The PDK used here is ASAP7 with modified .lib files: the timing, capacitance and power values were changed, while the .lef, .gds and wire RC files are unchanged. All results below are for the modified .lib, and differ from what the original PDK gives.

<file path="src/rtl/inst_trace_buffer.sv">
// inst_trace_buffer: captures one {pc, inst} record per retired instruction
// into a first-word-fall-through FIFO drained through a valid/ready port.
// Retirements are counted, and records arriving while the FIFO is full are
// dropped and counted.
module inst_trace_buffer #(
   parameter int unsigned ADDR_W   = 32,
   parameter int unsigned DATA_W   = 32,
   parameter int unsigned DEPTH    = 16,
   parameter int unsigned AF_LEVEL = 12
) (
   input  logic                     clk,
   input  logic                     rst,
   input  logic                     commit,
   input  logic [ADDR_W-1:0]        pc,
   input  logic [DATA_W-1:0]        inst,
   input  logic                     clr,
   input  logic                     rd_ready,
   output logic                     rd_valid,
   output logic [ADDR_W-1:0]        rd_pc,
   output logic [DATA_W-1:0]        rd_inst,
   output logic [$clog2(DEPTH):0]   level,
   output logic                     almost_full,
   output logic                     overflow,
   output logic [15:0]              drop_cnt,
   output logic [31:0]              retired_cnt
);

   localparam int unsigned AW    = $clog2(DEPTH);
   localparam int unsigned PTR_W = AW + 1;
   localparam int unsigned DCN_W = 16;
   localparam int unsigned RET_W = 32;

   // Elaboration-time parameter sanity
   generate
      if ((DEPTH < 2) || ((DEPTH & (DEPTH - 1)) != 0)) begin : g_bad_depth
         $error("inst_trace_buffer: DEPTH must be a power of two >= 2");
      end
      if ((AF_LEVEL < 1) || (AF_LEVEL > DEPTH)) begin : g_bad_af
         $error("inst_trace_buffer: AF_LEVEL must be within 1..DEPTH");
      end
   endgenerate

   typedef struct packed {
      logic [ADDR_W-1:0] pc;
      logic [DATA_W-1:0] inst;
   } trace_rec_t;

   trace_rec_t              mem_q [DEPTH];
   trace_rec_t              head_c;
   trace_rec_t              wr_rec_c;

   logic [PTR_W-1:0]        wr_ptr_q, wr_ptr_d;
   logic [PTR_W-1:0]        rd_ptr_q, rd_ptr_d;
   logic                    overflow_q, overflow_d;
   logic [DCN_W-1:0]        drop_cnt_q, drop_cnt_d;
   logic [RET_W-1:0]        retired_cnt_q, retired_cnt_d;

   logic [PTR_W-1:0]        level_c;
   logic                    empty_c;
   logic                    full_c;
   logic                    pop_c;
   logic                    push_c;
   logic                    drop_c;
   logic                    mem_we_c;

   // Occupancy and handshake decode; the extra pointer MSB separates full from empty
   always_comb begin
      level_c  = wr_ptr_q - rd_ptr_q;
      empty_c  = (level_c == '0);
      full_c   = (level_c == PTR_W'(DEPTH));
      pop_c    = !empty_c && rd_ready;
      push_c   = commit && (!full_c || pop_c);
      drop_c   = commit && full_c && !pop_c;
      mem_we_c = push_c && !clr;
      wr_rec_c = '{pc: pc, inst: inst};
   end

   // Head record presentation; forced to zero while empty so reset reads zero
   always_comb begin
      head_c      = mem_q[rd_ptr_q[AW-1:0]];
      rd_valid    = !empty_c;
      almost_full = (level_c >= PTR_W'(AF_LEVEL));
      level       = level_c;
      rd_pc       = empty_c ? '0 : head_c.pc;
      rd_inst     = empty_c ? '0 : head_c.inst;
      overflow    = overflow_q;
      drop_cnt    = drop_cnt_q;
      retired_cnt = retired_cnt_q;
   end

   // Next-state for pointers, sticky overflow and counters; clr wins over everything
   always_comb begin
      wr_ptr_d      = wr_ptr_q;
      rd_ptr_d      = rd_ptr_q;
      overflow_d    = overflow_q;
      drop_cnt_d    = drop_cnt_q;
      retired_cnt_d = retired_cnt_q;

      if (clr) begin
         wr_ptr_d      = '0;
         rd_ptr_d      = '0;
         overflow_d    = 1'b0;
         drop_cnt_d    = '0;
         retired_cnt_d = '0;
      end else begin
         if (push_c) begin
            wr_ptr_d = wr_ptr_q + PTR_W'(1);
         end
         if (pop_c) begin
            rd_ptr_d = rd_ptr_q + PTR_W'(1);
         end
         if (commit) begin
            retired_cnt_d = retired_cnt_q + RET_W'(1);
         end
         if (drop_c) begin
            overflow_d = 1'b1;
            if (drop_cnt_q != '1) begin
               drop_cnt_d = drop_cnt_q + DCN_W'(1);
            end
         end
      end
   end

   // Control state registers with asynchronous reset
   always_ff @(posedge clk or posedge rst) begin
      if (rst) begin
         wr_ptr_q      <= '0;
         rd_ptr_q      <= '0;
         overflow_q    <= 1'b0;
         drop_cnt_q    <= '0;
         retired_cnt_q <= '0;
      end else begin
         wr_ptr_q      <= wr_ptr_d;
         rd_ptr_q      <= rd_ptr_d;
         overflow_q    <= overflow_d;
         drop_cnt_q    <= drop_cnt_d;
         retired_cnt_q <= retired_cnt_d;
      end
   end

   // Record storage; contents are never shown while empty, so no reset needed
   always_ff @(posedge clk) begin
      if (mem_we_c) begin
         mem_q[wr_ptr_q[AW-1:0]] <= wr_rec_c;
      end
   end

endmodule
</file>
<file path="config.mk">
export PLATFORM = asap7
export DESIGN_NAME = inst_trace_buffer
export DESIGN_NICKNAME = d
export VERILOG_FILES = /design/src/rtl/inst_trace_buffer.sv
export SDC_FILE = /design/constraint.sdc
export NUM_CORES = 1
export LEC_CHECK = 0
export BC_NLDM_LIB_FILES = /design/modified/asap7sc7p5t_AO_RVT_FF_nldm_211120.lib /design/modified/asap7sc7p5t_INVBUF_RVT_FF_nldm_220122.lib /design/modified/asap7sc7p5t_OA_RVT_FF_nldm_211120.lib /design/modified/asap7sc7p5t_SIMPLE_RVT_FF_nldm_211120.lib /design/modified/asap7sc7p5t_SEQ_RVT_FF_nldm_220123.lib
export CAP_MARGIN = 20
export CORE_UTILIZATION = 50
export CORNER = BC
export CTS_CLUSTER_SIZE = 16
export DETAILED_ROUTE_END_ITERATION = 6
export DONT_BUFFER_PORTS = 1
export PLACE_DENSITY = 0.77
export SYNTH_ARGS = -nofsm -noshare
export SYNTH_HDL_FRONTEND = slang
export SYNTH_SLANG_ARGS = --single-unit
</file>
<file path="constraint.sdc">
# times in ps, capacitances in fF
create_clock -name clk -period 670 [get_ports clk]
set_clock_uncertainty 20 [all_clocks]
set_input_delay 134 -clock clk [delete_from_list [all_inputs] [get_ports clk]]
set_output_delay 134 -clock clk [all_outputs]
set_load 0.5 [all_outputs]
</file>
<file path="asap7_excerpts/config.mk">
# Some lines of asap7/config.mk
# The design's config.mk overrides what is set with ?=.
export DONT_USE_CELLS          = *x1p*_ASAP7* *xp*_ASAP7*
export DONT_USE_CELLS          += SDF* ICG*
export IO_PLACER_H             ?= M4
export IO_PLACER_V             ?= M5
export MIN_ROUTING_LAYER       ?= M2
export MIN_CLK_ROUTING_LAYER   ?= M4
export MAX_ROUTING_LAYER       ?= M7
</file>
<file path="asap7_excerpts/tech.lef">
# Some lines of asap7/lef/asap7_tech_1x_201209.lef
LAYER M2
  TYPE ROUTING ;
  DIRECTION HORIZONTAL ;
  WIDTH 0.018 ;
  PITCH 0.045 0.036 ;
END M2
LAYER M3
  TYPE ROUTING ;
  DIRECTION VERTICAL ;
  PITCH 0.036 ;
  WIDTH 0.018 ;
END M3
LAYER M4
  TYPE ROUTING ;
  DIRECTION HORIZONTAL ;
  PITCH 0.048 ;
  WIDTH 0.024 ;
END M4
LAYER M5
  TYPE ROUTING ;
  DIRECTION VERTICAL ;
  PITCH 0.048 ;
  WIDTH 0.024 ;
END M5
LAYER M6
  TYPE ROUTING ;
  DIRECTION HORIZONTAL ;
  PITCH 0.064 ;
  WIDTH 0.032 ;
END M6
LAYER M7
  TYPE ROUTING ;
  DIRECTION VERTICAL ;
  PITCH 0.064 ;
  WIDTH 0.032 ;
  TYPE ROUTING ;
  DIRECTION VERTICAL ;
END M7
# Some lines of asap7/lef/asap7sc7p5t_28_R_1x_220121a.lef
SITE asap7sc7p5t
  CLASS CORE ;
  SIZE 0.054 BY 0.270 ;
END asap7sc7p5t
</file>
<file path="asap7_excerpts/setRC.tcl">
# Some lines of asap7/setRC.tcl
# Resistance in kohm and capacitance in fF, per um of wire. Final timing uses extracted values instead.
set_layer_rc -layer M2 -resistance 4.62311E-02 -capacitance 1.84542E-01
set_layer_rc -layer M3 -resistance 3.63251E-02 -capacitance 1.53955E-01
set_layer_rc -layer M4 -resistance 2.03083E-02 -capacitance 1.89434E-01
set_layer_rc -layer M5 -resistance 1.93005E-02 -capacitance 1.71593E-01
set_layer_rc -layer M6 -resistance 1.18619E-02 -capacitance 1.76146E-01
set_layer_rc -layer M7 -resistance 1.25311E-02 -capacitance 1.47030E-01
set_wire_rc -signal -resistance 3.23151E-02 -capacitance 1.73323E-01
set_wire_rc -clock -resistance 5.13971E-02 -capacitance 1.44549E-01
</file>
<file path="asap7_excerpts/modified/cells.lib">
/* modified .lib (not the original values) */
/* An excerpt, not the whole library; the values are the modified ones that the flow read. Cells:
   for some kinds of gate, the type with the most instances after synthesis (run 1). Some cells of
   the worst setup path after synthesis (run 1) are included. Delay tables are given for some arcs
   of that path, cut to the rows and columns near its slews and loads. Of an arc's conditions, only
   those that set its delay on the path are kept. The other tables are samples, cut to their first
   index points. Units and nominal conditions, the same in each file, are given once. Everything
   else is left out. */
/* /design/modified/asap7sc7p5t_AO_RVT_FF_nldm_211120.lib (modified) */
library (asap7sc7p5t_AO_RVT_FF_nldm_211120) {
  delay_model : table_lookup;
  capacitive_load_unit (1,ff);
  leakage_power_unit : "1pW";
  time_unit : "1ps";
  voltage_unit : "1V";
  nom_voltage : 0.77;
  lu_table_template (delay_template_7x7_x1) {
    variable_1 : input_net_transition;
    variable_2 : total_output_net_capacitance;
  }
  power_lut_template (power_template_7x7_x1) {
    variable_1 : input_transition_time;
    variable_2 : total_output_net_capacitance;
  }
  cell (AO21x1_ASAP7_75t_R) {
    area : 0.08748;
    leakage_power () {
      value : 59.0509;
    }
    pin (Y) {
      direction : output;
      function : "(A1 * A2) + (B)";
      timing () {
        related_pin : "A1";
        timing_sense : positive_unate;
        timing_type : combinational;
        cell_rise (delay_template_7x7_x1) {
          index_1 ("5, 10, 20");
          index_2 ("0.72, 1.44, 2.88");
          values ( \
            "12.7977, 15.1586, 19.3874", \
            "13.709, 16.0737, 20.2968", \
            "15.2177, 17.6257, 21.8938" \
          );
        }
      }
      internal_power () {
        related_pin : "B";
        when : "(!A1 * !A2)";
        rise_power (power_template_7x7_x1) {
          index_1 ("5, 10");
          index_2 ("0.72, 1.44");
          values ( \
            "0.0784747, 0.0821665", \
            "0.0747067, 0.0777445" \
          );
        }
      }
    }
    pin (A1) {
      direction : input;
      capacitance : 0.514607;
    }
    pin (A2) {
      direction : input;
      capacitance : 0.526364;
    }
    pin (B) {
      direction : input;
      capacitance : 0.526604;
    }
  }
}
/* /design/modified/asap7sc7p5t_INVBUF_RVT_FF_nldm_220122.lib (modified) */
library (asap7sc7p5t_INVBUF_RVT_FF_nldm_211120) {
  lu_table_template (delay_template_7x7_x1) {
    variable_1 : input_net_transition;
    variable_2 : total_output_net_capacitance;
  }
  cell (BUFx2_ASAP7_75t_R) {
    area : 0.0729;
    leakage_power () {
      value : 124.379;
    }
    pin (Y) {
      direction : output;
      function : "A";
      timing () {
        related_pin : "A";
        timing_sense : positive_unate;
        timing_type : combinational;
        cell_rise (delay_template_7x7_x1) {
          index_1 ("10, 20, 40, 80");
          index_2 ("2.88, 5.76, 11.52");
          values ( \
            "27.0247, 33.6725, 46.2414", \
            "31.4283, 38.0593, 50.6265", \
            "37.5581, 44.2109, 56.898", \
            "45.5244, 52.3328, 64.9259" \
          );
        }
      }
    }
    pin (A) {
      direction : input;
      capacitance : 0.571272;
    }
  }
  cell (INVx1_ASAP7_75t_R) {
    area : 0.04374;
    leakage_power () {
      value : 27.7238;
    }
    pin (Y) {
      direction : output;
      function : "!A";
      timing () {
        related_pin : "A";
        timing_sense : negative_unate;
        timing_type : combinational;
        cell_rise (delay_template_7x7_x1) {
          index_1 ("10, 20, 40");
          index_2 ("2.88, 5.76, 11.52");
          values ( \
            "16.8682, 27.0517, 47.2611", \
            "21.5396, 31.7284, 51.8737", \
            "28.7305, 41.0155, 61.4801" \
          );
        }
      }
    }
    pin (A) {
      direction : input;
      capacitance : 0.74525;
    }
  }
}
/* /design/modified/asap7sc7p5t_OA_RVT_FF_nldm_211120.lib (modified) */
library (asap7sc7p5t_OA_RVT_FF_nldm_211120) {
  lu_table_template (delay_template_7x7_x1) {
    variable_1 : input_net_transition;
    variable_2 : total_output_net_capacitance;
  }
  cell (OA211x2_ASAP7_75t_R) {
    area : 0.11664;
    leakage_power () {
      value : 135.14;
    }
    pin (Y) {
      direction : output;
      function : "(A1 * B * C) + (A2 * B * C)";
    }
    pin (A1) {
      direction : input;
      capacitance : 0.470814;
    }
    pin (A2) {
      direction : input;
      capacitance : 0.496265;
    }
    pin (B) {
      direction : input;
      capacitance : 0.380205;
    }
    pin (C) {
      direction : input;
      capacitance : 0.389117;
    }
  }
  cell (OAI21x1_ASAP7_75t_R) {
    area : 0.11664;
    pin (Y) {
      direction : output;
      function : "(!A1 * !A2) + (!B)";
      timing () {
        related_pin : "B";
        timing_sense : negative_unate;
        timing_type : combinational;
        when : "(!A1 * A2)";
        cell_fall (delay_template_7x7_x1) {
          index_1 ("20, 40");
          index_2 ("2.88, 5.76, 11.52");
          values ( \
            "15.2334, 21.1872, 32.652", \
            "19.3571, 26.8192, 38.8282" \
          );
        }
      }
    }
    pin (A1) {
      direction : input;
      capacitance : 1.07811;
    }
    pin (A2) {
      direction : input;
      capacitance : 0.93866;
    }
    pin (B) {
      direction : input;
      capacitance : 1.19963;
    }
  }
}
/* /design/modified/asap7sc7p5t_SIMPLE_RVT_FF_nldm_211120.lib (modified) */
library (asap7sc7p5t_SIMPLE_RVT_FF_nldm_250407) {
  lu_table_template (delay_template_7x7) {
    variable_1 : input_net_transition;
    variable_2 : total_output_net_capacitance;
  }
  power_lut_template (power_template_7x7) {
    variable_1 : input_transition_time;
    variable_2 : total_output_net_capacitance;
  }
  cell (AND2x2_ASAP7_75t_R) {
    area : 0.08748;
    pin (Y) {
      direction : output;
      function : "(A * B)";
      timing () {
        related_pin : "A";
        timing_sense : positive_unate;
        timing_type : combinational;
        cell_rise (delay_template_7x7) {
          index_1 ("20, 40");
          index_2 ("1.44, 2.88");
          values ( \
            "25.5554, 29.2614", \
            "29.2474, 33.0266" \
          );
        }
      }
    }
    pin (A) {
      direction : input;
      capacitance : 0.486353;
    }
    pin (B) {
      direction : input;
      capacitance : 0.496229;
    }
  }
  cell (AND3x1_ASAP7_75t_R) {
    area : 0.08748;
    cell_leakage_power : 58.6789;
    leakage_power () {
      value : 58.6789;
    }
    pin (Y) {
      direction : output;
      function : "(A * B * C)";
      internal_power () {
        related_pin : "C";
        rise_power (power_template_7x7) {
          index_1 ("5, 10, 20");
          index_2 ("0.72, 1.44, 2.88");
          values ( \
            "0.372989, 0.383118, 0.395341", \
            "0.36199, 0.37201, 0.384271", \
            "0.351786, 0.358341, 0.369263" \
          );
        }
      }
    }
    pin (A) {
      direction : input;
      capacitance : 0.561857;
    }
    pin (B) {
      direction : input;
      capacitance : 0.526704;
    }
    pin (C) {
      direction : input;
      capacitance : 0.555059;
    }
  }
  cell (FAx1_ASAP7_75t_R) {
    area : 0.20412;
    cell_leakage_power : 138.159;
    leakage_power () {
      value : 138.159;
    }
    pin (CON) {
      direction : output;
      function : "(!A * !B) + (!A * !CI) + (!B * !CI)";
      timing () {
        related_pin : "CI";
        timing_sense : negative_unate;
        timing_type : combinational;
        when : "(!A * B)";
        cell_rise (delay_template_7x7) {
          index_1 ("20, 40, 80");
          index_2 ("0.72, 1.44");
          values ( \
            "20.6792, 25.1525", \
            "26.4932, 31.9327", \
            "34.3265, 41.4601" \
          );
        }
      }
    }
    pin (SN) {
      direction : output;
      function : "(A * B * !CI) + (A * !B * CI) + (!A * B * CI) + (!A * !B * !CI)";
    }
    pin (A) {
      direction : input;
      capacitance : 2.14544;
    }
    pin (B) {
      direction : input;
      capacitance : 2.35408;
    }
    pin (CI) {
      direction : input;
      capacitance : 1.73385;
    }
  }
  cell (NAND2x1_ASAP7_75t_R) {
    area : 0.08748;
    cell_leakage_power : 96.3901;
    leakage_power () {
      value : 96.3901;
    }
    pin (Y) {
      direction : output;
      function : "(!A) + (!B)";
      timing () {
        related_pin : "A";
        timing_sense : negative_unate;
        timing_type : combinational;
        cell_rise (delay_template_7x7) {
          index_1 ("5, 10, 20");
          index_2 ("0.72, 1.44");
          values ( \
            "9.84877, 12.3916", \
            "11.9304, 14.4884", \
            "15.6138, 18.6574" \
          );
        }
      }
    }
    pin (A) {
      direction : input;
      capacitance : 0.830815;
    }
    pin (B) {
      direction : input;
      capacitance : 0.832023;
    }
  }
  cell (NOR2x1_ASAP7_75t_R) {
    area : 0.08748;
    cell_leakage_power : 42.2031;
    leakage_power () {
      value : 42.2031;
    }
    pin (Y) {
      direction : output;
      function : "(!A * !B)";
      timing () {
        related_pin : "A";
        timing_sense : negative_unate;
        timing_type : combinational;
        cell_rise (delay_template_7x7) {
          index_1 ("5, 10");
          index_2 ("0.72, 1.44, 2.88");
          values ( \
            "7.00172, 8.95111, 12.7639", \
            "8.25938, 10.271, 14.1028" \
          );
        }
      }
    }
    pin (A) {
      direction : input;
      capacitance : 0.838869;
    }
    pin (B) {
      direction : input;
      capacitance : 0.850226;
    }
  }
  cell (OR3x1_ASAP7_75t_R) {
    area : 0.08748;
    cell_leakage_power : 96.1048;
    leakage_power () {
      value : 96.1048;
    }
    pin (Y) {
      direction : output;
      function : "(A) + (B) + (C)";
      timing () {
        related_pin : "A";
        timing_sense : positive_unate;
        timing_type : combinational;
        cell_rise (delay_template_7x7) {
          index_1 ("5, 10, 20");
          index_2 ("0.72, 1.44");
          values ( \
            "17.7742, 21.4777", \
            "20.2781, 23.9862", \
            "23.6982, 27.4597" \
          );
        }
      }
    }
    pin (A) {
      direction : input;
      capacitance : 0.503345;
    }
    pin (B) {
      direction : input;
      capacitance : 0.472154;
    }
    pin (C) {
      direction : input;
      capacitance : 0.497626;
    }
  }
  cell (TIEHIx1_ASAP7_75t_R) {
    area : 0.04374;
    cell_leakage_power : 1.05511;
    leakage_power () {
      value : 1.05511;
    }
    pin (H) {
      direction : output;
      function : "1";
    }
  }
  cell (XNOR2x2_ASAP7_75t_R) {
    area : 0.16038;
    cell_leakage_power : 194.5;
    leakage_power () {
      value : 194.5;
    }
    pin (Y) {
      direction : output;
      function : "(A * B) + (!A * !B)";
      timing () {
        related_pin : "B";
        timing_sense : negative_unate;
        timing_type : combinational;
        when : "!A";
        cell_fall (delay_template_7x7) {
          index_1 ("40, 80, 160");
          index_2 ("1.44, 2.88, 5.76");
          values ( \
            "36.9822, 40.1141, 45.2666", \
            "41.4957, 44.6039, 49.7781", \
            "47.3736, 50.5102, 55.7034" \
          );
        }
      }
    }
    pin (A) {
      direction : input;
      capacitance : 1.08224;
    }
    pin (B) {
      direction : input;
      capacitance : 1.01434;
    }
  }
}
/* /design/modified/asap7sc7p5t_SEQ_RVT_FF_nldm_220123.lib (modified) */
library (asap7sc7p5t_SEQ_RVT_FF_nldm_220123) {
  lu_table_template (delay_template_7x7) {
    variable_1 : input_net_transition;
    variable_2 : total_output_net_capacitance;
  }
  power_lut_template (passive_power_template_7x1) {
    variable_1 : input_transition_time;
  }
  cell (DFFASRHQNx1_ASAP7_75t_R) {
    area : 0.37908;
    pin (QN) {
      direction : output;
      function : "IQN";
      timing () {
        related_pin : "CLK";
        timing_sense : non_unate;
        timing_type : rising_edge;
        cell_fall (delay_template_7x7) {
          index_1 ("5, 10");
          index_2 ("0.72, 1.44, 2.88");
          values ( \
            "47.4791, 52.5729, 60.7836", \
            "49.471, 54.5713, 62.7829" \
          );
        }
      }
    }
    pin (CLK) {
      direction : input;
      capacitance : 0.493089;
    }
    pin (D) {
      direction : input;
      capacitance : 0.61096;
    }
    pin (RESETN) {
      direction : input;
      capacitance : 0.786851;
    }
    pin (SETN) {
      direction : input;
      capacitance : 1.14117;
    }
    ff (IQN,IQNN) {
      clear : "!SETN";
      clocked_on : "CLK";
      next_state : "!D";
      preset : "!RESETN";
    }
  }
  cell (DFFHQNx1_ASAP7_75t_R) {
    area : 0.2916;
    leakage_power () {
      value : 188.373;
    }
    pin (QN) {
      direction : output;
      function : "IQN";
    }
    pin (CLK) {
      direction : input;
      capacitance : 0.51157;
      internal_power () {
        when : "(!D * !QN)";
        fall_power (passive_power_template_7x1) {
          index_1 ("5, 10");
          values ( \
            "0.562052, 0.557515" \
          );
        }
      }
    }
    pin (D) {
      direction : input;
      capacitance : 0.608923;
    }
    ff (IQN,IQNN) {
      clocked_on : "CLK";
      next_state : "!D";
    }
  }
}
</file>
Results with the modified .lib:
### After elaboration in Yosys (flattened, before gate mapping)

Memory sizes are Yosys's and may differ from the RTL's.
Index checks and enable logic that the tools add are counted.

| operators by class | value |
|---|---|
| reduce and logical (&&, ||, !) cells | 17 |
| eq/ne operators | 2 |
| add/subtract/negate cells | 5 |
| mux-type cells | 15 |
| magnitude comparators | 1 |

Operator list:

| cell | count |
|---|---|
| two-way mux 32 bit | 4 |
| two-way mux 16 bit | 3 |
| adder 32 x 1 -> 32 bit, second input constant | 1 |
| two-way mux 5 bit | 4 |
| adder 16 x 1 -> 16 bit, second input constant | 1 |
| != test 16 bit, second input constant | 1 |
| adder 5 x 1 -> 5 bit, second input constant | 2 |
| nonzero test 2 bit | 5 |
| == test 5 bit, second input constant | 1 |
| >= comparator 5 x 4 -> 1 bit, second input constant | 1 |
| logical AND 1 bit | 5 |
| logical NOT 5 bit | 1 |
| subtractor 5 bit | 1 |
| logical NOT 1 bit | 4 |
| two-way mux 1 bit | 4 |
| AND reduction 2 bit | 1 |
| logical OR 1 bit | 1 |

| storage, ports and cells | value |
|---|---|
| register bits | 59 |
| memories kept | 1 |
| input port bits | 69 |
| bits in writable memories | 1024 |
| word-level logic and storage cells | 46 |

Memory list:

| memory | words | width | rd ports | clocked after Yosys merged registers in | wr ports | line | RTL |
|---|---|---|---|---|---|---|---|
| mem_q | 16 | 64 | 1 | 0 | 1 | 48 | `trace_rec_t mem_q [DEPTH];` |

### Logic depth before layout (Yosys ltp)

Gate-level depths: netlist (run 1).

| depth | value |
|---|---|
| word-level depth | 9 |
| depth in mapped cells | 15 |
| mapped depth without buffers | 10 |

### Least setup slack after synthesis (run 1)

OpenSTA, ideal clock, no wires.

| timing | value |
|---|---|
| kind | reg-to-output |
| from | reg rd_ptr_q[0] |
| to | out rd_inst[0] |
| slack | 17.2 ps |
| path buffers | 5 |
| stages on the path, launching flop included | 15 |
| arrival time | 498.8 ps |
| required time | 516.0 ps |
| cells stage by stage | DFFASRHQNx1 BUFx2 INVx1 BUFx2 BUFx2 AND2x2 FAx1 FAx1 XNOR2x2 XNOR2x2 AND4x1 OAI21x1 BUFx2 BUFx2 OA21x2 |

| between the ends | value |
|---|---|
| cells in the longest elaborated chain, start to end | 3 |
| elaborated cells between the ends (all ways) | 4 |
| those cells by class | 1 x add/sub; 1 x mux; 1 x reduce/logical; 1 x memory |

Ends and longest elaborated chain:

| item | line | RTL |
|---|---|---|
| start, declared | 53 | `logic [PTR_W-1:0] rd_ptr_q, rd_ptr_d;` |
| start signal, assigned | 134 | `rd_ptr_q <= rd_ptr_d;` |
| subtractor 5 bit | 68 | `level_c = wr_ptr_q - rd_ptr_q;` |
| logical NOT 5 bit | 69 | `empty_c = (level_c == '0);` |
| two-way mux 32 bit * | 85 | `rd_inst = empty_c ? '0 : head_c.inst;` |
| end, declared | 20 | `output logic [DATA_W-1:0] rd_inst,` |

Every way passes the cells marked *; elsewhere a longest branch is shown, timed or not.

### Final worst setup path (run 1)

| timing | value |
|---|---|
| from | reg rd_ptr_q[0] |
| to | out rd_inst[24] |

Same word-level chain as after synthesis.

### The excerpt's cells in the synthesized netlist (run 1)

Instances and area:

| cell type | count | total area (um2) |
|---|---|---|
| AO21x1 | 1143 | 99.990 |
| AND3x1 | 1133 | 99.115 |
| INVx1 | 1087 | 47.545 |
| DFFHQNx1 | 1024 | 298.598 |
| BUFx2 | 629 | 45.854 |
| NAND2x1 | 460 | 40.241 |
| OA211x2 | 436 | 50.855 |
| OR3x1 | 229 | 20.033 |
| NOR2x1 | 104 | 9.098 |
| DFFASRHQNx1 | 59 | 22.366 |
| AND2x2 | 23 | 2.012 |
| XNOR2x2 | 18 | 2.887 |
| OAI21x1 | 11 | 1.283 |
| FAx1 | 2 | 0.408 |
| TIEHIx1 | 1 | 0.044 |
| types not in the excerpt (21) | 191 | 22.920 |
| all cells | 6550 | 763.248 |

### Slew, load and delay along the worst setup path after synthesis (run 1)

OpenSTA, ideal clock, no wires.

| launch | value |
|---|---|
| kind | reg-to-output |
| clock arrival at the launching flip-flop | 0.0 ps |

Arc by arc:

| cell type | arc | transitions | input transition (ps) | fanout | load (fF) | cell delay (ps) |
|---|---|---|---|---|---|---|
| DFFASRHQNx1 | CLK->QN | rise->fall | 0.0 | 1 | 0.57 | 44.4 |
| BUFx2 | A->Y | fall->fall | 17.4 | 6 | 4.11 | 34.3 |
| INVx1 | A->Y | fall->rise | 21.9 | 8 | 4.57 | 28.3 |
| BUFx2 | A->Y | rise->rise | 41.5 | 10 | 4.07 | 40.6 |
| BUFx2 | A->Y | rise->rise | 25.9 | 10 | 4.78 | 37.6 |
| AND2x2 | A->Y | rise->rise | 28.4 | 1 | 1.73 | 27.9 |
| FAx1 | CI->CON | rise->fall | 14.9 | 2 | 2.86 | 26.3 |
| FAx1 | CI->CON | fall->rise | 49.9 | 1 | 1.01 | 30.8 |
| XNOR2x2 | B->Y | rise->fall | 42.9 | 1 | 0.92 | 36.2 |
| XNOR2x2 | B->Y | fall->rise | 9.9 | 3 | 2.10 | 27.8 |
| AND4x1 | B->Y | rise->rise | 13.7 | 1 | 1.20 | 35.1 |
| OAI21x1 | B->Y | rise->fall | 20.7 | 10 | 5.74 | 21.3 |
| BUFx2 | A->Y | fall->fall | 36.6 | 10 | 6.43 | 47.2 |
| BUFx2 | A->Y | fall->fall | 31.8 | 10 | 5.47 | 43.3 |
| OA21x2 | B->Y | fall->fall | 27.9 | 1 | 0.50 | 17.6 |

| end of the path | value |
|---|---|
| arrival time | 498.8 ps |
| required time | 516.0 ps |
| slack | 17.2 ps |

Results with the modified .lib:
==> results of run 1 <==
==> critical path, delay by kind of cell, from the launching register on <==
family,cells,cell delay (ps)
AOI/OAI and AO/OA,2,92
buffers and inverters,3,113
DFF,1,70
and+or+nand+nor,2,70
==> stage by stage <==
step                instances  setup WS, ps  power (uW)  TNS (ps)  hold WS [ps]
floorplan                6608         17.17        3343         0         34.29
global placement         6446         92.83        3471         0         35.05
detailed placement       6446         90.12        3482         0         35.33
CTS                      6625        -37.24        5679     -1975         3.119
global route             6627        -66.50        5847     -3906         7.939
finish                   6627        -46.89        5711     -2502         19.59
==> synth_stat cells (18+ instances only) <==
master	count	area share
OR4x1_ASAP7_75t_R	22	0.0029
OR3x1_ASAP7_75t_R	229	0.026
AND2x2_ASAP7_75t_R	23	0.0026
AND3x1_ASAP7_75t_R	1133	0.13
XNOR2x2_ASAP7_75t_R	18	0.0038
AND4x1_ASAP7_75t_R	27	0.0036
NOR2x1_ASAP7_75t_R	104	0.012
INVx1_ASAP7_75t_R	1087	0.062
NAND2x1_ASAP7_75t_R	460	0.053
AO21x1_ASAP7_75t_R	1143	0.13
BUFx2_ASAP7_75t_R	629	0.060
AO221x1_ASAP7_75t_R	40	0.0076
OA211x2_ASAP7_75t_R	436	0.067
DFFHQNx1_ASAP7_75t_R	1024	0.39
DFFASRHQNx1_ASAP7_75t_R	59	0.029
OA21x2_ASAP7_75t_R	48	0.0064
==> final timing paths <==
check,endpoint,depth (start not counted)
setup / recovery,rd_inst[24],7
max in group asynchronous,drop_cnt[10],3
setup reg to reg,mem_q[15][48],14
hold / removal,retired_cnt[23],3
hold reg to reg,mem_q[11][49],2
min in group clk,wr_ptr_q[4],2
==> state kept, by name (all words and copies together) (netlist names) <==
| signal | count |
|---|---|
| drop_cnt | 16 |
| mem_q | 1024 |
| overflow | 1 |
| rd_ptr_q | 5 |
| retired_cnt | 32 |
| wr_ptr_q | 5 |
==> logic make-up (layout without fill, tap and decap cells) <==
logic type / count (synthesis) / in the layout / share of synthesized area
xor gates and xnor gates: 18 / 18 / 0.003782
DFF: 1083 / 1083 / 0.4205
other: 1 / 59 / 0.00005731
adders and majority gates: 3 / 3 / 0.0007068
buffers and inverters: 1721 / 1379 / 0.1229
AOI/OAI and AO/OA: 1702 / 1702 / 0.2184
and+or+nand+nor: 2022 / 2022 / 0.2336
==> power by group through the flow <==
| stage | clock network [uW] | registers, uW | logic (uW) |
|---|---|---|---|
| floorplan | 0 | 2280 | 1060 |
| global placement | 0 | 2290 | 1180 |
| detailed placement | 0 | 2290 | 1190 |
| CTS | 2160 | 2220 | 1300 |
| global route | 2230 | 2230 | 1390 |
| finish | 2160 | 2220 | 1330 |
==> routing by layer <==
layer | share of wire | GRT usage | vias to the layer above | wire length [um]
M4 | 0.16 | 0.03251 | 409 | 3121
M1 | - | - | 21040 | -
M6 | 0.00031 | 0 | 0 | 6
M7 | 0 | 0 | - | 0
M3 | 0.48 | 0.2736 | 5058 | 9360
M5 | 0.027 | 0.02567 | 7 | 524
M2 | 0.33 | 0.3116 | 30740 | 6366
==> area by class of cell <==
class | instances | area [sq um] | area share
Timing Repair Buffer | 200 | 22.25 | 0.02850
Clock inverter | 7 | 2.595 | 0.003324
Clock buffer | 83 | 24.07 | 0.03083
Inverter | 1089 | 47.84 | 0.06127
Sequential cell | 1083 | 321.0 | 0.4111
Multi-Input combinational cell | 3745 | 350.0 | 0.4482
Tie cell | 59 | 2.581 | 0.003305
Tap cell | 361 | 10.53 | 0.01348
==> timing repair <==
item | 4_1_cts | 5_1_grt
setup endpoints to repair | 65 | 65
gates cloned | 7 | 1
setup buffers | 9 | 1
endpoints found under the hold margin | 1070 | 0
hold buffers | 73 | 0
pin swaps | 9 | 13
gates resized for setup | 38 | 7
==> Implementation_results.wiki, run 1 <==
{| class="wikitable"
! Metric !! Value
|-
| Run status || finished with violations
|-
| Violated checks || negative setup slack
|-
| Count of max-cap constraint violations || 0
|-
| Post-route DRC violation count || 0
|-
| Cell-by-cell listing of the critical path || BUFx3, BUFx6f, BUFx12f, OA211x2, OA21x2, OR4x1, AND3x1
|-
| FILL cells || 7397
|-
| Post-DP HPWL || ~10 mm
|-
| Net count of the finished layout || roughly 6300
|-
| FFs w/ async S/R, synth || 0.05448
|-
| Clock Tree Buf Depth || 3
|-
| Maximum clock rate || 1.395 GHz
|-
| Total count of max-transition violations in the final report || 0
|-
| Kind of critical path || flop to output pin
|-
| CTS Root Buffer Type || BUFx8_ASAP7_75t_R
|-
| Cell Area, Synth || around 760 sq um
|-
| WL per Instance || about 2.9 um
|-
| Final core utilization || 0.5144
|-
| Skew-Pair Late Insertion Delay || around 140 ps
|-
| R2R setup slack || approximately 61 ps
|-
| Commonest non-fill, non-tap cells in the layout || AO21x1_ASAP7_75t_R (1143), AND3x1_ASAP7_75t_R (1126), INVx1_ASAP7_75t_R (1082)
|-
| Number of hold-slack violations in the final timing report || 0
|-
| Register bit total from synthesis || ~1100
|-
| Iter 0 DRT Violations || 1410
|-
| Sequential area share after synthesis || 0.4205
|-
| Post-DRT Antenna Nets || 0
|-
| Critical Path Start Type || flop
|-
| Final WL || about 19 mm
|-
| Worst setup path start || rd_ptr_q[0]
|-
| Switching part of the total power || 0.3089
|-
| Total track usage || 0.1323
|-
| Worst Path Required || about 520 ps
|-
| Switching pwr || approximately 1800 uW
|-
| Combinational power share || 0.233
|-
| Library cell contributing the largest single delay on the critical path || OA211x2_ASAP7_75t_R
|-
| Global-route wire length before repair || about 29 mm
|-
| Transition time at the pin with the least slew margin || approximately 260 ps
|-
| Diodes inserted || 0
|-
| Leakage power of the design || 0.5844 uW
|-
| Endpoint arrival time on the critical path || about 560 ps
|-
| TritonCTS clock tree || done
|-
| Crit Path Max Fanout || 115
|-
| Via count of the routed design || 57250
|-
| Delay contributed by the slowest stage of the critical path || around 73 ps
|-
| Floorplan core area || between 1500 and 2000 sq um
|-
| Min setup slack post-route || -46.89 ps
|-
| Number of buffer cells added on primary ports || 0
|-
| Ratio of routed vias to standard cells || about 8.6
|-
| Count of pins on the block boundary || 189
|-
| Number of global-route vias before repair || just over 50000
|-
| Clock-pin slew on the worst setup and hold paths || between 15 and 20 ps
|-
| Number of distinct library cells after synthesis || 36
|-
| Clock network fraction of design power || 0.378
|-
| DIE AREA || 1687 sq um
|-
| IR drop worst, VDD || about 3000 uV
|-
| Floorplan die width || 41.07 um
|-
| Proportion of layout cells with a drive suffix above 1 || 0.1377
|-
| PwrDens || 7314 nW/um^2
|-
| Cells after synthesis || 6550
|-
| Worst hold path type || input port to async pin
|-
| Total placed instance area || between 700 and 800 sq um
|-
| Clock buffer count from CTS || just under 80
|-
| Remaining global-route overflow || 0
|-
| Vert. Die Dim || just over 40 um
|-
| Relative slew slack || 0.1930
|-
| Startpoint of the lowest-slack register-to-register path || rd_ptr_q[0]
|-
| Most used flip-flop cell after synthesis || DFFHQNx1_ASAP7_75t_R
|-
| Pin count of the biggest net entering global routing || around 120
|-
| Syn-to-layout area delta || 2.298%
|-
| Average cell area after synthesis || ~0.12 sq um
|-
| Unrepaired setup endpoints after global routing || true
|-
| Post-route cell area || around 800 sq um
|-
| Row count || roughly 140
|-
| Total iterations of the first detailed-routing run || 6
|-
| Placer's final routability congestion estimate || around 0.56
|-
| Most common library cell in the layout ignoring fill and taps || AO21x1_ASAP7_75t_R
|-
| Int Pwr || between 3000 and 4000 uW
|-
| Crit end category || output pin
|-
| Initial Utilization || 0.5028
|-
| Clock H-tree levels || 3
|-
| Share of the clock period used by the worst path after layout || 1.070
|-
| Clock sink count || between 1000 and 1500
|-
| Power share of the sequential group || 0.389
|-
| Count of final setup violators || 65
|-
| Crit path time final || slightly above 700 ps
|-
| Synthesis warning total || 1
|}
No activity file was read; power rests on OpenSTA's default activity.
==> inputs of run 2 (changes only) <==
--- a/config.mk
+++ b/config.mk
@@ -7,12 +7,14 @@
 export LEC_CHECK = 0
 export BC_NLDM_LIB_FILES = /design/modified/asap7sc7p5t_AO_RVT_FF_nldm_211120.lib /design/modified/asap7sc7p5t_INVBUF_RVT_FF_nldm_220122.lib /design/modified/asap7sc7p5t_OA_RVT_FF_nldm_211120.lib /design/modified/asap7sc7p5t_SIMPLE_RVT_FF_nldm_211120.lib /design/modified/asap7sc7p5t_SEQ_RVT_FF_nldm_220123.lib
 export CAP_MARGIN = 20
-export CORE_UTILIZATION = 50
+export CELL_PAD_IN_SITES_DETAIL_PLACEMENT = 0
+export CELL_PAD_IN_SITES_GLOBAL_PLACEMENT = 2
+export CORE_UTILIZATION = 37
 export CORNER = BC
 export CTS_CLUSTER_SIZE = 16
 export DETAILED_ROUTE_END_ITERATION = 6
 export DONT_BUFFER_PORTS = 1
-export PLACE_DENSITY = 0.77
+export PLACE_DENSITY = 0.84
 export SYNTH_ARGS = -nofsm -noshare
 export SYNTH_HDL_FRONTEND = slang
 export SYNTH_SLANG_ARGS = --single-unit
Results with the modified .lib:
==> run 2 against run 1 <==
  * The run still ends with negative setup slack unresolved
  * Clock power increased by 27%
  * Via count increased by 1.7%
  * Critical path depth decreased by 1
  * Count of clock-buffer cells in the layout increased by 3
  * Utilization decreased by 12 points
  * Routed wire length increased by 15%
  * Non-clock buffer count increased by 33
  * Cell count increased by 1.4%
  * First-iteration DRC count decreased by 10%
==> Implementation_results.wiki, run 2 (synthesized netlist as in run 1, its figures left out) <==
{| class="wikitable"
! Metric !! Value
|-
| Run status || finished with violations
|-
| Violated checks || negative setup slack
|-
| Post-DP HPWL || 11.18 mm (+7.8%)
|-
| GR peak layer || M2
|-
| Wire length on M4 || 2.310 mm (-26%)
|-
| Global-route M4 utilization || 0.02584 (-0.006672)
|-
| Share of the clock period used by the worst path after layout || 1.031 (-0.03891)
|-
| Iter 0 DRT Violations || 1269 (-10%)
|-
| Clock Tree Buf Depth || 3 (unchanged)
|-
| Total track usage || 0.1117 (-0.02062)
|-
| TritonCTS clock tree || done
|-
| Post-route DRC violation count || 0 (unchanged)
|-
| Number of buffer cells added on primary ports || 0 (unchanged)
|-
| Syn-to-layout area delta || 4.843%
|-
| Post-Layout Cell Count || 6719 (+1.4%)
|-
| Clock H-tree levels || 3 (unchanged)
|-
| WL per Instance || 3.309 um (+13%)
|-
| Critical Path Start Type || flop
|-
| Routed length on M2 || 8.674 mm (+36%)
|-
| Min setup slack post-route || -20.82 ps (+26.07 ps)
|-
| M2 Track Usage GR || 0.2689 (-0.04268)
|-
| PwrDens || 7988 nW/um^2 (+9.2%)
|-
| IR drop worst, VDD || 2999 uV (-0.67%)
|-
| Initial Utilization || 0.3732 (-0.1296)
|-
| Remaining global-route overflow || 0 (unchanged)
|-
| Cell total after placement || 6505 (+0.92%)
|-
| Leakage power of the design || 0.6185 uW (+5.8%)
|-
| DIE AREA || 2248 sq um (+33%)
|-
| Relative slew slack || 0.1318 (-0.06127)
|-
| Startpoint of the worst hold path || commit
|-
| Total iterations of the first detailed-routing run || 5 (-1)
|-
| Proportion of layout cells with a drive suffix above 1 || 0.1433 (+0.005583)
|-
| Global-route wire length before repair || 31.17 mm (+8.9%)
|-
| M3 usage in global routing || 0.2313 (-0.04230)
|-
| Crit end category || output pin
|-
| Worst-case setup slack after placement || 44.11 ps (-46.01 ps)
|-
| Net count of the finished layout || 6360 (+0.54%)
|-
| Diodes inserted || 0 (unchanged)
|-
| Skew-Pair Late Insertion Delay || 131 ps (-9 ps)
|-
| Endpoint arrival time on the critical path || 537 ps (-26 ps)
|-
| Transition time at the pin with the least slew margin || 277.8 ps (+19.61 ps)
|-
| CTS Root Buffer Type || BUFx16f_ASAP7_75t_R
|-
| Kind of critical path || flop to output pin
|-
| Number of hold-slack violations in the final timing report || 0 (unchanged)
|-
| Worst hold path type || input port to flop
|-
| Post-DRT Antenna Nets || 0 (unchanged)
|-
| Crit path time final || 690.8 ps (-26.07 ps)
|-
| Clock buffer count from CTS || 77 (unchanged)
|-
| Count of max-cap constraint violations || 0 (unchanged)
|-
| Maximum clock rate || 1.448 GHz (+3.8%)
|-
| Most common library cell in the layout ignoring fill and taps || AO21x1_ASAP7_75t_R
|-
| Number of global-route vias before repair || 49620 (-1.3%)
|-
| Vert. Die Dim || 47.42 um (+15%)
|-
| Total count of max-transition violations in the final report || 0 (unchanged)
|-
| Count of final setup violators || 55 (-15%)
|-
| WL M3 || 10.81 mm (+16%)
|-
| FILL cells || 9818 (+33%)
|-
| Count of pins on the block boundary || 189 (unchanged)
|-
| Ratio of routed vias to standard cells || 8.665 (+0.29%)
|-
| Flip-flop count of the largest register after layout || 1024 (unchanged)
|-
| Unrepaired setup endpoints after global routing || true
|-
| Commonest non-fill, non-tap cells in the layout || AO21x1_ASAP7_75t_R (1143), AND3x1_ASAP7_75t_R (1123), INVx1_ASAP7_75t_R (1082)
|-
| Row count || 167 (+16%)
|-
| Clock sink count || 1083 (unchanged)
|-
| Floorplan core area || 2045 sq um (+35%)
|-
| Final WL || 22.24 mm (+15%)
|-
| Worst Path Required || 516 ps (about the same)
|-
| Placer's final routability congestion estimate || 0.5445 (-2.4%)
|-
| Worst setup path start || rd_ptr_q[1]
|-
| Floorplan die width || 47.42 um (+15%)
|-
| Clock-pin slew on the worst setup and hold paths || 19 ps (about the same)
|-
| Pin count of the biggest net entering global routing || 112 (-4.3%)
|-
| Crit Path Max Fanout || 88 (-23%)
|-
| Via count of the routed design || 58220 (+1.7%)
|-
| Startpoint of the lowest-slack register-to-register path || rd_ptr_q[0]
|}
run 2: changes by cell type in the layout (fill, tap and decap cells not counted), sizes merged:
cell / previous run / this run
INV: 1091 / 1089
OAI21: 11 / 12
BUF: 283 / 319
run 2: power breakdown:
| part | switching [uW] | leakage [uW] | internal [uW] |
|---|---|---|---|
| sequential | 104 | 0.217 | 2110 |
| combinational | 769 | 0.351 | 662 |
| clock | 926 | 0.0512 | 1820 |
| total | 1800 | 0.618 | 4590 |
run 2: critical path, stage by stage, from the launching register on:
cell	delay, ps
DFFASRHQNx1_ASAP7_75t_R	72
BUFx6f_ASAP7_75t_R	54
BUFx6f_ASAP7_75t_R	63
NAND2x1_ASAP7_75t_R	50
OA211x2_ASAP7_75t_R	26
OR3x1_ASAP7_75t_R	25
AND4x1_ASAP7_75t_R	35
run 2: routing by layer:
layer / share of wire / vias to the layer above
M7: 0 / -
M6: 0.00013 / 0
M5: 0.019 / 4
M4: 0.10 / 339
M3: 0.49 / 3901
M2: 0.39 / 32870
M1: - / 21110
run 2: worst paths after layout:
check                                        to  slack [ps]  cells after the start
worst max-delay path                  rd_pc[15]         -21                      6
worst min-delay path                drop_cnt[7]          25                      2
worst max register to register     mem_q[9][35]          80                     12
worst min register to register    mem_q[11][47]          36                      2
max in group asynchronous       retired_cnt[15]         492                      5
min in group asynchronous        retired_cnt[9]          35                      4
run 2: area by class of cell:
type / count / area (sq um) / share of cell area
clock buffer: 86 / 34.26 / 0.04282
clock inverter: 5 / 1.750 / 0.002186
inverter: 1089 / 47.82 / 0.05976
multi-input combinational: 3746 / 350.3 / 0.4378
sequential: 1083 / 321.0 / 0.4011
tap: 418 / 12.19 / 0.01523
tie: 59 / 2.581 / 0.003225
timing repair buffer: 233 / 30.31 / 0.03788
run 2: metrics by stage:
step                      hold WS, ps  instance area [sq um]  total power (uW)  setup TNS (ps)    util
after floorplan                 34.29                  765.8              3343               0       -
after global placement          35.40                  746.6              3492               0  0.3650
after detailed placement        35.33                  746.6              3498               0  0.3650
after CTS                       3.648                  794.6              6335           -1075  0.3885
after global routing            14.79                  800.2              6558           -1701  0.3912
final                           25.03                  800.2              6392          -512.2  0.3912
run 2: what timing repair did:
item | in CTS | in global routing
pin swaps | 6 | 12
endpoints found under the setup margin | 65 | 65
endpoints found under the hold margin | 1081 | 0
hold buffers | 73 | 0
resized for setup | 83 | 61
setup buffers | 14 | 1
gates cloned | 15 | 20
==> inputs of run 3 (changes only) <==
--- a/config.mk
+++ b/config.mk
@@ -5,16 +5,18 @@
 export SDC_FILE = /design/constraint.sdc
 export NUM_CORES = 1
 export LEC_CHECK = 0
+export ABC_AREA = 1
 export BC_NLDM_LIB_FILES = /design/modified/asap7sc7p5t_AO_RVT_FF_nldm_211120.lib /design/modified/asap7sc7p5t_INVBUF_RVT_FF_nldm_220122.lib /design/modified/asap7sc7p5t_OA_RVT_FF_nldm_211120.lib /design/modified/asap7sc7p5t_SIMPLE_RVT_FF_nldm_211120.lib /design/modified/asap7sc7p5t_SEQ_RVT_FF_nldm_220123.lib
 export CAP_MARGIN = 20
 export CELL_PAD_IN_SITES_DETAIL_PLACEMENT = 0
 export CELL_PAD_IN_SITES_GLOBAL_PLACEMENT = 2
-export CORE_UTILIZATION = 37
+export CORE_UTILIZATION = 39
 export CORNER = BC
 export CTS_CLUSTER_SIZE = 16
 export DETAILED_ROUTE_END_ITERATION = 6
 export DONT_BUFFER_PORTS = 1
-export PLACE_DENSITY = 0.84
+export PLACE_DENSITY = 0.85
 export SYNTH_ARGS = -nofsm -noshare
 export SYNTH_HDL_FRONTEND = slang
 export SYNTH_SLANG_ARGS = --single-unit
+export TNS_END_PERCENT = 50
Results with the modified .lib:
==> run 3 against run 2 <==
  * The run still ends with negative setup slack unresolved
  * Routed wire length grew 36%
  * Count of clock-buffer cells in the layout is 2 lower
  * Die area up 28%
  * Critical endpoint is now rd_inst[18]
==> Implementation_results.wiki, run 3 <==
{| class="wikitable"
! Metric !! Value
|-
| Run status || finished with violations
|-
| Violated checks || negative setup slack
|-
| Worst setup path start || rd_ptr_q[0]
|-
| Commonest non-fill, non-tap cells in the layout || INVx1_ASAP7_75t_R (1106), AOI21x1_ASAP7_75t_R (1104), AO21x1_ASAP7_75t_R (1075)
|-
| Floorplan die width || 53.59 um (+13%)
|-
| Sequential area share after synthesis || 0.3092 (-0.1114)
|-
| Largest area contributor in the synthesized netlist || DFFHQNx1_ASAP7_75t_R
|-
| Clock sink count || 1083 (unchanged)
|-
| Crit end category || output pin
|-
| Int Pwr || 5381 uW (+17%)
|-
| Skew-Pair Late Insertion Delay || 133 ps (+2 ps)
|-
| Initial Utilization || 0.3928 (+0.01966)
|-
| Vert. Die Dim || 53.59 um (+13%)
|-
| Endpoint of the worst-slack reg-to-reg timing path || mem_q[7][46]
|-
| Endpoint of the most critical setup path || rd_inst[18]
|-
| Number of hold-slack violations in the final timing report || 0 (unchanged)
|-
| Post-DRT Antenna Nets || 0 (unchanged)
|-
| Post-route DRC violation count || 0 (unchanged)
|-
| Leakage power of the design || 0.6222 uW (+0.60%)
|-
| Relative slew slack || 0.02489 (-0.1069)
|-
| Final core utilization || 0.3987 (+0.007458)
|-
| Floorplan core area || 2643 sq um (+29%)
|-
| Final WL || 30.17 mm (+36%)
|-
| Count of pins on the block boundary || 189 (unchanged)
|-
| Net count of the finished layout || 7737 (+22%)
|-
| FILL cells || 12380 (+26%)
|-
| Cell total after placement || 8053 (+24%)
|-
| Total placed instance area || 1006 sq um (+35%)
|-
| Synthesis warning total || 1 (unchanged)
|-
| Critical Path Start Type || flop
|-
| Cell Area, Synth || 1038 sq um (+36%)
|-
| Min setup slack post-route || -6.875 ps (+13.95 ps)
|-
| Kind of critical path || flop to output pin
|-
| Number of cells traversed by the worst register-to-register path || 16 (+4)
|-
| IR drop worst, VDD || 3166 uV (+5.6%)
|-
| Proportion of layout cells with a drive suffix above 1 || 0.1602 (+0.01687)
|-
| Diodes inserted || 0 (unchanged)
|-
| Ratio of routed vias to standard cells || 8.567 (-1.1%)
|-
| Startpoint of the lowest-slack register-to-register path || wr_ptr_q[0]
|-
| Most used flip-flop cell after synthesis || DFFHQNx1_ASAP7_75t_R
|-
| Switching pwr || 3012 uW (+67%)
|-
| Worst hold path type || input port to flop
|-
| Total track usage || 0.1212 (+0.009560)
|-
| Worst hold slack || 23.61 ps (-1.423 ps)
|-
| Total count of max-transition violations in the final report || 0 (unchanged)
|-
| Syn-to-layout area delta || 1.493%
|-
| Number of global-route vias before repair || 61570 (+24%)
|-
| Crit path time final || 676.9 ps (-13.95 ps)
|-
| Clock network fraction of design power || 0.336 (-0.093)
|-
| Via count of the routed design || 70690 (+21%)
|-
| Pin count of the biggest net entering global routing || 95 (-15%)
|-
| Most common library cells after synthesis || INVx1_ASAP7_75t_R (1114), AOI21x1_ASAP7_75t_R (1104), AO21x1_ASAP7_75t_R (1075)
|-
| Post-route cell area || 1054 sq um (+32%)
|-
| Crit Path Max Fanout || 94 (+6.8%)
|-
| Power share of the sequential group || 0.306 (-0.041)
|-
| Register bit total from synthesis || 1083 (unchanged)
|-
| Endpoint arrival time on the critical path || 523 ps (-14 ps)
|-
| Clock H-tree levels || 3 (unchanged)
|-
| R2R setup slack || 79 ps (about the same)
|-
| Area used by sequential logic in the layout || 321.0 sq um (unchanged)
|-
| Most common library cell in the layout ignoring fill and taps || INVx1_ASAP7_75t_R
|-
| Clock-pin slew on the worst setup and hold paths || 20 ps (about the same)
|-
| Post-DP HPWL || 17.17 mm (+54%)
|-
| Cells after synthesis || 7979 (+22%)
|-
| Unrepaired setup endpoints after global routing || true
|-
| Number of distinct library cells after synthesis || 34 (-5.6%)
|-
| DIE AREA || 2872 sq um (+28%)
|-
| Average cell area after synthesis || 0.1301 sq um (+12%)
|-
| Combinational power share || 0.358 (+0.134)
|-
| PwrDens || 7966 nW/um^2 (-0.28%)
|-
| Clock buffer count from CTS || 78 (+1.3%)
|-
| Share of the clock period used by the worst path after layout || 1.010 (-0.02082)
|-
| Remaining global-route overflow || 0 (unchanged)
|-
| Clock Tree Buf Depth || 3 (unchanged)
|-
| Iter 0 DRT Violations || 953 (-25%)
|-
| WL per Instance || 3.657 um (+10%)
|-
| Global-route wire length before repair || 41.77 mm (+34%)
|-
| Count of final setup violators || 3 (-95%)
|-
| CTS Root Buffer Type || BUFx16f_ASAP7_75t_R
|-
| Total iterations of the first detailed-routing run || 4 (-1)
|-
| Placer's final routability congestion estimate || 0.5680 (+4.3%)
|-
| Row count || 190 (+14%)
|-
| Switching part of the total power || 0.3589 (+0.07739)
|-
| Post-Layout Cell Count || 8251 (+23%)
|-
| Count of max-cap constraint violations || 0 (unchanged)
|-
| Flip-flop count of the largest register after layout || 1024 (unchanged)
|-
| Top cell type's share of synthesized area || 0.2876 (-0.1036)
|-
| Worst Path Required || 516 ps (about the same)
|-
| Multi-input logic area || 587.7 sq um (+68%)
|-
| Power, Total || 8394 uW (+31%)
|-
| FFs w/ async S/R, synth || 0.05448 (unchanged)
|-
| Most instantiated library cell after synthesis || INVx1_ASAP7_75t_R
|-
| Number of buffer cells added on primary ports || 0 (unchanged)
|-
| Transition time at the pin with the least slew margin || 312.0 ps (+34.20 ps)
|-
| Most area-consuming cells after synthesis || DFFHQNx1_ASAP7_75t_R (29%), NOR3x1_ASAP7_75t_R (16%), AOI21x1_ASAP7_75t_R (12%)
|-
| TritonCTS clock tree || done
|-
| Maximum clock rate || 1.477 GHz (+2.1%)
|}
## run 3: cell types whose count changed after synthesis, moves of 292 or more
cell / change
AND3x1_ASAP7_75t_R: -1102
AOI21x1_ASAP7_75t_R: +1102
NOR3x1_ASAP7_75t_R: +1044
NOR2x2_ASAP7_75t_R: +571
NOR2x1_ASAP7_75t_R: +528
OA211x2_ASAP7_75t_R: -415
NAND2x1_ASAP7_75t_R: -292
## run 3: what timing repair did
item / CTS / global route
endpoints found under the hold margin: 1075 / 0
gates cloned: 7 / 9
setup endpoints to repair: 65 / 62
pin swaps: 4 / 4
hold buffers: 70 / 0
gates resized for setup: 53 / 21
setup buffers: 14 / 6
## run 3: area by class of cell
| type | instances | share of cell area |
|---|---|---|
| multi-input cells | 4968 | 0.5577 |
| well taps | 572 | 0.01583 |
| repair inverters | 2 | 0.0002491 |
| flip-flops and latches | 1083 | 0.3046 |
| inverters | 1133 | 0.04811 |
| repair buffers | 341 | 0.03663 |
| clock buffers | 84 | 0.03260 |
| tie cells | 59 | 0.002449 |
| clock inverters | 9 | 0.001785 |
## run 3: cells by family (layout without fill, tap and decap cells)
logic type | Yosys count | count (layout) | share of synthesized area
simple gates | 2517 | 2518 | 0.3187
other cells | 1 | 59 | 0.00004213
compound gates | 2438 | 2438 | 0.2442
xor+xnor | 10 | 10 | 0.001545
fa+ha+maj | 2 | 2 | 0.0003932
flops | 1083 | 1083 | 0.3092
buf+inv | 1928 | 1569 | 0.1259
## run 3: critical path: stages (launching register included)
cell                     delay [ps]
DFFASRHQNx1_ASAP7_75t_R          68
BUFx6f_ASAP7_75t_R               41
BUFx6f_ASAP7_75t_R               49
AO21x1_ASAP7_75t_R               50
AO21x1_ASAP7_75t_R               19
NAND2x1_ASAP7_75t_R              11
NOR2x1_ASAP7_75t_R               11
AOI211x1_ASAP7_75t_R             23
OA21x2_ASAP7_75t_R               25
## run 3: worst min path at each step
stage	from	endpoint	slack [ps]	cells after the start
after floorplan	rd_ptr_q[4]	rd_ptr_q[4]	33	1
after global placement	retired_cnt[26]	retired_cnt[26]	35	2
after detailed placement	retired_cnt[6]	retired_cnt[6]	35	1
after CTS	clr	mem_q[6][61]	3	3
after global routing	rd_ready	rd_ptr_q[4]	17	3
final	rd_ready	rd_ptr_q[4]	24	3
## run 3: through the flow
step | TNS [ps] | setup slack (ps)
final | -14.40 | -6.875
after global routing | -87.93 | -13.29
after CTS | -453.9 | -16.95
after detailed placement | 0 | 58.85
after global placement | 0 | 58.81
after floorplan | 0 | 42.13
## run 3: metal layers
| layer | part of all wire | vias up | track usage | wire [um] |
|---|---|---|---|---|
| M1 | - | 24960 | - | - |
| M2 | 0.37 | 40950 | 0.2830 | 11170 |
| M3 | 0.49 | 4392 | 0.2491 | 14670 |
| M4 | 0.12 | 372 | 0.03842 | 3723 |
| M5 | 0.020 | 7 | 0.01837 | 601 |
| M6 | 0.000099 | 2 | 0 | 3 |
| M7 | 0 | - | 0 | 0 |
## run 3: power groups by stage
stage	logic [uW]	clock network [uW]	registers (uW)
after floorplan	2440	0	2620
after global placement	2720	0	2640
after detailed placement	2740	0	2640
after CTS	2950	2830	2570
after global routing	3140	2900	2590
final	3010	2820	2570
